[src/rtl/ntru_pkg.sv]
// Shared NTRU definitions: polynomial length, ternary coefficient codes and streamer states.
package ntru_pkg;

  localparam int unsigned NUM_N = 701;

  localparam logic [1:0] COEF_ZERO = 2'b00;
  localparam logic [1:0] COEF_POS  = 2'b01;
  localparam logic [1:0] COEF_NEG  = 2'b11;

  typedef enum logic [2:0] {
    StIdle,
    StArm,
    StStream,
    StDrain,
    StDone
  } streamer_state_t;

endpackage

[src/rtl/coeff_shift_reg.sv]
// Parallel-load coefficient register; shifts toward the top so head is always the next
// coefficient to emit (highest index first).
module coeff_shift_reg #(
  parameter int unsigned NUM_N = 701
) (
  input  logic               clk,
  input  logic               load,
  input  logic               shift,
  input  logic [2*NUM_N-1:0] din,
  output logic [1:0]         head
);

  logic [2*NUM_N-1:0] data_q;

  always_ff @(posedge clk) begin
    if (load) begin
      data_q <= din;
    end else if (shift) begin
      data_q <= {data_q[2*NUM_N-3:0], 2'b00};
    end
  end

  assign head = data_q[2*NUM_N-1 -: 2];

endmodule

[src/rtl/ternary_coeff_streamer.sv]
// Streams a latched ternary polynomial to the multiplier, one 2-bit coefficient per cycle,
// highest index first, with an init pulse before and a drain cycle after.
module ternary_coeff_streamer #(
  parameter int unsigned NUM_N = ntru_pkg::NUM_N,
  parameter int unsigned CNT_W = $clog2(NUM_N + 1)
) (
  input  logic               clk,
  input  logic               rst,
  input  logic               start,
  input  logic               abort,
  input  logic [2*NUM_N-1:0] poly_in,
  output logic               busy,
  output logic               mul_en,
  output logic [1:0]         rin,
  output logic               done,
  output logic               err,
  output logic [CNT_W-1:0]   weight
);
  import ntru_pkg::*;

  localparam logic [CNT_W-1:0] LastCnt = CNT_W'(NUM_N - 1);

  streamer_state_t state_q, state_d;
  logic [CNT_W-1:0] cnt_q, cnt_d;
  logic [CNT_W-1:0] weight_q, weight_d;
  logic             err_q, err_d;
  logic [1:0]       rin_q, rin_d;
  logic             busy_q, mul_en_q, done_q;
  logic             load, shift, emit;
  logic [1:0]       head;

  coeff_shift_reg #(
    .NUM_N(NUM_N)
  ) u_shift_reg (
    .clk  (clk),
    .load (load),
    .shift(shift),
    .din  (poly_in),
    .head (head)
  );

  always_comb begin
    state_d  = state_q;
    cnt_d    = cnt_q;
    weight_d = weight_q;
    err_d    = err_q;
    rin_d    = COEF_ZERO;
    load     = 1'b0;
    shift    = 1'b0;
    emit     = 1'b0;

    unique case (state_q)
      StIdle: begin
        if (start) begin
          state_d  = StArm;
          load     = 1'b1;
          cnt_d    = '0;
          weight_d = '0;
          err_d    = 1'b0;
        end
      end
      StArm: begin
        state_d = StStream;
        emit    = 1'b1;
      end
      StStream: begin
        cnt_d = cnt_q + CNT_W'(1);
        // The coefficient for the next STREAM cycle is emitted at this edge.
        if (cnt_q == LastCnt) begin
          state_d = StDrain;
        end else begin
          emit = 1'b1;
        end
      end
      StDrain: state_d = StDone;
      StDone:  state_d = StIdle;
      default: state_d = StIdle;
    endcase

    if (abort && (state_q inside {StArm, StStream, StDrain})) begin
      state_d = StIdle;
      emit    = 1'b0;
    end

    if (emit) begin
      shift = 1'b1;
      case (head)
        COEF_POS, COEF_NEG: begin
          rin_d    = head;
          weight_d = weight_q + CNT_W'(1);
        end
        COEF_ZERO: rin_d = COEF_ZERO;
        default:   err_d = 1'b1;
      endcase
    end
  end

  always_ff @(posedge clk) begin
    if (rst) begin
      state_q  <= StIdle;
      cnt_q    <= '0;
      weight_q <= '0;
      err_q    <= 1'b0;
      rin_q    <= COEF_ZERO;
      busy_q   <= 1'b0;
      mul_en_q <= 1'b0;
      done_q   <= 1'b0;
    end else begin
      state_q  <= state_d;
      cnt_q    <= cnt_d;
      weight_q <= weight_d;
      err_q    <= err_d;
      rin_q    <= rin_d;
      busy_q   <= (state_d != StIdle);
      mul_en_q <= (state_d == StArm);
      done_q   <= (state_d == StDone);
    end
  end

  assign busy   = busy_q;
  assign mul_en = mul_en_q;
  assign rin    = rin_q;
  assign done   = done_q;
  assign err    = err_q;
  assign weight = weight_q;

endmodule

[config.mk]
export PLATFORM = asap7
export DESIGN_NAME = ternary_coeff_streamer
export DESIGN_NICKNAME = d
export VERILOG_FILES = /design/src/rtl/ntru_pkg.sv /design/src/rtl/coeff_shift_reg.sv /design/src/rtl/ternary_coeff_streamer.sv
export SDC_FILE = /design/constraint.sdc
export NUM_CORES = 2
export LEC_CHECK = 0
export BUFFER_PORTS_ARGS = -buffer_cell BUFx2_ASAP7_75t_R
export CAP_MARGIN = 10
export CORE_AREA = 1.5 1.5 47.1 47.3
export CORNER = BC
export DETAILED_ROUTE_END_ITERATION = 10
export DIE_AREA = 0 0 48.6 48.8
export HOLD_SLACK_MARGIN = 8.0
export PLACE_DENSITY = 0.8
export RECOVER_POWER = 25
export SLEW_MARGIN = 10
export SYNTH_ARGS = -nofsm -noshare
export SYNTH_HDL_FRONTEND = slang
export SYNTH_SLANG_ARGS = --single-unit
[constraint.sdc]
# times in ps, capacitances in fF
create_clock -name clk -period 290 [get_ports clk]
set_input_delay 58 -clock clk [delete_from_list [all_inputs] [get_ports clk]]
set_output_delay 58 -clock clk [all_outputs]
set_load 1 [all_outputs]
Yosys cells after proc, flatten, opt, wreduce, memory -nomap -nowiden
Index checks and enable logic that the tools add are counted.
{ "classes": {"mux": 22, "bitwise_logic": 2, "n_reduce_logical": 11, "n_addsub": 2, "eq_ne": 9} }
{ "op_table": {"columns": ["operator", "count"], "rows": [
  ["two-way mux 1402 bit", 2],
  ["two-way mux 10 bit", 5],
  ["adder 10 x 1 -> 10 bit (second input constant)", 2],
  ["case mux 10 bit (2 select lines)", 1],
  ["case mux 3 bit (4 select lines)", 1],
  ["== test 10 bit (second input constant)", 1],
  ["two-way mux 1 bit", 9],
  ["two-way mux 3 bit", 3],
  ["== test 3 x 1 -> 1 bit (second input constant)", 2],
  ["== test 3 x 2 -> 1 bit (second input constant)", 2],
  ["nonzero test 3 bit", 2],
  ["OR reduction 3 bit", 2],
  ["nonzero test 2 bit", 2],
  ["== test 3 bit (second input constant)", 1],
  ["zero test 3 bit", 1],
  ["== test 2 x 1 -> 1 bit (second input constant)", 1],
  ["== test 2 bit (second input constant)", 1],
  ["zero test 2 bit", 1],
  ["inequality test 2 bit (second input constant)", 1],
  ["inverter 1 bit", 2],
  ["case mux 1 bit (2 select lines)", 1],
  ["AND reduction 2 bit", 1],
  ["OR reduction 2 bit", 1],
  ["logical AND 1 bit", 1]
]} }
{ "word_totals": {"word_cells": 55, "reg_bits": 1431, "output_inout_bits": 16, "inputBits": 1406} }

Longest topological paths before layout
{ "depth": {"word_depth": 7, "depth_mapped": 10, "ltp_nobuf": 5} }

By module
Synthesis repeated with hierarchy kept, for this count alone.
{ "unflattened": {"cells_unflattened": 7809, "area_unflattened_um2": 982.109} }
{ "by_module_without_submodules": {"columns": ["module", "instances", "area_each_um2", "cells_per_inst", "seq_area_each_um2"], "rows": [
  ["coeff_shift_reg", 1, 959.889, 7632, 408.823],
  ["ternary_coeff_streamer", 1, 22.220, 177, 8.165]
]} }

Worst setup path before layout
No wires, ideal clock.
{ "synth_path": {"path_type": "flip-flop to flip-flop", "from": "reg cnt_q[4]", "to": "reg u_shift_reg.data_q[1002]", "setup_slack_ps": 44.7, "path_stages_with_launch": 10, "required_time_ps": 274.8, "period_less_slack_ps": 245.3, "setup_ps": 15.2, "t_arrival_ps": 230.1, "n_path_buf": 4, "cell_sequence": "DFFHQNx1 OR2x2 OR5x1 OA31x2 BUFx12f BUFx12f BUFx12f BUFx12f NAND2x1 OA211x2"} }
{ "synth_between": {"elab_chain_cells": 6} }
{ "synth_rtl": {"columns": ["element", "line_no", "source"], "rows": [
  ["start: declaration", "ternary_coeff_streamer.sv:24", "logic [CNT_W-1:0] cnt_q, cnt_d;"],
  ["start signal: assignment", "ternary_coeff_streamer.sv:110", "cnt_q <= cnt_d;"],
  ["== test 10 bit", "ternary_coeff_streamer.sv:69", "if (cnt_q == LastCnt) begin"],
  ["two-way mux 1 bit", "ternary_coeff_streamer.sv:69", null],
  ["case mux 1 bit (2 select lines)", "ternary_coeff_streamer.sv:52", "unique case (state_q)"],
  ["two-way mux 1 bit", "ternary_coeff_streamer.sv:80", "if (abort && (state_q inside {StArm, StStream, StDrain})) begin"],
  ["two-way mux 1 bit", "ternary_coeff_streamer.sv:85", "if (emit) begin"],
  ["nonzero test 2 bit (no source line)", null, null],
  ["end signal: assignment", "coeff_shift_reg.sv:17", "data_q <= din;"],
  ["end signal: assignment", "coeff_shift_reg.sv:19", "data_q <= {data_q[2*NUM_N-3:0], 2'b00};"],
  ["end: declaration", "coeff_shift_reg.sv:13", "logic [2*NUM_N-1:0] data_q;"]
]} }
Every way passes these cells.
A chain may end at the register's enable or synchronous reset.

Worst setup path after layout
{ "layout_path": {"from": "reg state_q[1]", "to": "reg u_shift_reg.data_q[376]"} }
{ "layout_between": {"elab_chain_cells": 6, "elab_cells_between_ends": 12, "cone_classes": "3 x eq/ne; 5 x mux; 4 x reduce/logical"} }
{ "layout_rtl": {"columns": ["element", "line_no", "source"], "rows": [
  ["start: declaration", "ternary_coeff_streamer.sv:23", "streamer_state_t state_q, state_d;"],
  ["start signal: assignment", "ternary_coeff_streamer.sv:100", "state_q <= StIdle;"],
  ["start signal: assignment", "ternary_coeff_streamer.sv:109", "state_q <= state_d;"],
  ["== test 3 x 1 -> 1 bit, or another cell as far along", "ternary_coeff_streamer.sv:52, ternary_coeff_streamer.sv:80", null],
  ["nonzero test 3 bit", "ternary_coeff_streamer.sv:80", null],
  ["logical AND 1 bit", "ternary_coeff_streamer.sv:80", null],
  ["two-way mux 1 bit", "ternary_coeff_streamer.sv:80", null],
  ["two-way mux 1 bit", "ternary_coeff_streamer.sv:85", null],
  ["nonzero test 2 bit (no source line)", null, null]
]} }
Several ways; a longest one is shown, not always the timed one.

==> impl_metrics.json <==
{
  "rr_endpoint": "u_shift_reg.data_q[376]",
  "hpwl_um": 19370,
  "cts_buffers": 75,
  "fin_crit_ps": 313.9,
  "p_sw_frac": 0.2778,
  "die_w_um": 48.60,
  "die_h_um": 48.80,
  "num_vias": 95800,
  "fin_crit_sh": 1.082,
  "worstSetupPathType": "reg2reg",
  "final_area_sq_um": 1335,
  "synth_warnings": 1,
  "design.core.area_sq_um": 2080,
  "nFillCells": 6341,
  "drive_gt1_frac": 0.5698,
  "tightest_slew_ps": 213.9,
  "p_total_uw": 24370,
  "share_comb_of_total_power": 0.280,
  "fmax_mhz": 3186,
  "cp-end-kind": "register",
  "rrSetupSlack_ps": -24,
  "r2r_cells": 9,
  "cts_tree": "built",
  "path_buf_inv": 5,
  "ys_ff_latch": 1430,
  "die-area_sq_um": 2372,
  "synthTopCellsByArea": "DFFHQNx1 44%, NAND2x1 13%, AO22x1 9.7%",
  "yosys-top-cells-count": "1430 x DFFHQNx1, 1405 x NAND2x1, 737 x INVx1, 714 x OR3x1, 705 x OA211x2",
  "violations": "setup timing",
  "fp-row-count": 169,
  "p_leak_uw": 0.8049,
  "r2r-start": "state_q[1]",
  "p_int_uw": 17600,
  "dp_cells": 8590,
  "clockBufferDepth": 3,
  "slowest_stage": "DFFHQNx2",
  "synthFlopType": "DFFHQNx1",
  "fin_setup_tns_ps": -516.2,
  "synth_cell_types": 30,
  "synth_largest_area_cell": "DFFHQNx1",
  "drcViolationCount": 0,
  "min_path_cells": 4,
  "clkPwrFrac": 0.291,
  "hold_viol": 0,
  "dr.pass1.iters": 5,
  "slew_violations": 0,
  "layoutNonFillerInstCount": 12168,
  "worstHoldEndpoint": "u_shift_reg.data_q[322]",
  "yosys.area.top_type_share": 0.4382,
  "cp_top_family": "compound AO/OA/AOI/OAI gates",
  "grt_use_total": 0.1369,
  "clk_latency_ps": 87,
  "setup_viol": 43,
  "worstSetupStartpointType": "register",
  "port_buffers": 1421,
  "via_per_inst": 7.873,
  "nets": 13090,
  "fin_hold_ws_ps": 12.72,
  "worstPathRequired_ps": 365,
  "relSlewSlack": 0.3314,
  "syn_inst": 7110,
  "syn_area_per_cell_sq_um": 0.1338,
  "hold_class": "in2reg",
  "p_per_area_nw_per_um2": 18250,
  "arrival_ps": 389,
  "grt_max_degree": 151,
  "syn2layout_area_growth_pct": 40.33,
  "hold_start": "poly_in[322]",
  "htree_levels": 3,
  "path_max_fanout": 75,
  "async_reset_ff_frac": 0,
  "yosysSeqAreaShare": 0.4382,
  "syn_nets": 8516,
  "drt_iter0_drc": 2808,
  "ios": 1422,
  "grt_pass1_wl_um": 41860,
  "p_sw_uw": 6770,
  "fin_skew_ps": 13.04,
  "start_util": 0.4576,
  "dpl_cell_area_sq_um": 1039,
  "overflow": 0,
  "synth_most_common_cell": "DFFHQNx1",
  "layout_setup_ws_ps": -23.90,
  "irDropWorstVdd_v": 0.01039,
  "sequentialPowerShare": 0.429,
  "critPathMaxStageDelay_ps": 46,
  "drv_cap": 0,
  "drtAntennaViolNets": 0,
  "status": "complete, but fails checks",
  "cp_cell_sequence": "BUFx3, INVx1, OR3x1, AO31x2, BUFx6f, BUFx24, OA21x2, AO22x1, BUFx2",
  "wl_per_cell_um": 2.935,
  "cts_sinks": 1430,
  "clockRootBuffer": "BUFx16f",
  "syn_area_sq_um": 951.6,
  "finalWeightedCongestion": 0.6095,
  "rsz0062_at_grt": "yes",
  "cts.clk_slew.worst_paths_ps": 25,
  "diodes": 0,
  "grt_pass1_vias": 74637,
  "wl_um": 35720
}
sequential cells by signal, indices dropped and copies added, names as in the netlist:
register	flops
u_shift_reg.data_q	1402
cnt_q	10
weight	10
state_q	3
rin	2
busy	1
err	1
mul_en	1
logic make-up (layout without fill, tap and decap cells):
family	after synthesis	in the layout	synth area share
AO/OA/AOI/OAI	2141	2141	0.2626
flip-flops	1430	1430	0.4382
AND/OR/NAND/NOR	2169	2169	0.1998
XOR/XNOR	3	3	0.0005209
buffers and inverters	1367	6002	0.09889
per-stage QoR:
stage | setup slack [ps] | util
2_1_floorplan | 44.71 | -
3_3_place_gp | 18.28 | 0.4996
3_5_place_dp | 15.88 | 0.4996
4_1_cts | 3.325 | 0.5824
5_1_grt | -14.23 | 0.6421
6_report | -23.90 | 0.6421
power groups by stage:
| stage | logic, uW | clock network, uW | registers (uW) |
|---|---|---|---|
| finish | 6810 | 7100 | 10500 |
| floorplan | 4180 | 0 | 10500 |
| global route | 6950 | 7240 | 10500 |
| global placement | 4830 | 0 | 10600 |
| detailed placement | 4880 | 0 | 10600 |
| CTS | 5840 | 7020 | 10400 |
area by class of cell:
cell class,instances,area (sq um),area share
multi-input combinational,4313,440.5,0.3299
clock inverter,23,5.249,0.003931
timing repair buffer,5127,388.3,0.2908
tap,423,12.33,0.009237
inverter,737,32.24,0.02414
sequential,1430,417.0,0.3123
clock buffer,115,39.67,0.02971
worst register-to-register path, delay by kind of cell (launching register included):
family | cells | stage delay (ps)
buf+inv | 5 | 85
simple gates | 1 | 24
compound gates | 3 | 152
flops | 1 | 46
what timing repair did:
item	in CTS	in global routing
endpoints found under the setup margin	0	98
setup buffers	0	10
hold endpoints to repair	1413	829
gates resized for setup	0	3
hold buffers	1748	1680
layer usage:
layer / vias up / routed length [um] / track usage / part of all wire
M7: - / 17 / 0 / 0.00048
M6: 12 / 26 / 0 / 0.00073
M5: 52 / 2578 / 0.04884 / 0.072
M4: 2105 / 6140 / 0.06311 / 0.17
M3: 11552 / 17500 / 0.2678 / 0.49
M2: 48585 / 9454 / 0.2925 / 0.26
M1: 33494 / - / - / -
placed cells by master (no fill, tap or decap), types with 6 or more instances in the layout:
cell,n
AO21x1,13
INVx1,737
BUFx16f,11
BUFx3,139
BUFx24,79
OR5x1,6
OAI21x1,6
BUFx12,14
BUFx4f,13
NAND2x1,1405
OR3x1,713
OR4x1,6
AND3x1,14
AOI21x1,6
DFFHQNx1,1427
NOR2x1,11
INVx3,8
BUFx2,4856
OA21x2,704
AO22x1,700
OA211x2,705
BUFx6f,130
how the worst max path moves through the flow:
stage | startpoint | endpoint | slack (ps) | depth (start not counted)
after global routing | state_q[1] | u_shift_reg.data_q[1296] | -14 | 9
after global placement | abort | u_shift_reg.data_q[699] | 18 | 9
after CTS | state_q[2] | u_shift_reg.data_q[1140] | 3 | 8
after floorplan | cnt_q[4] | u_shift_reg.data_q[1002] | 45 | 9
after detailed placement | abort | u_shift_reg.data_q[1140] | 16 | 8
final | state_q[1] | u_shift_reg.data_q[376] | -24 | 9
Note: power is estimated with default switching activity, not from simulation.
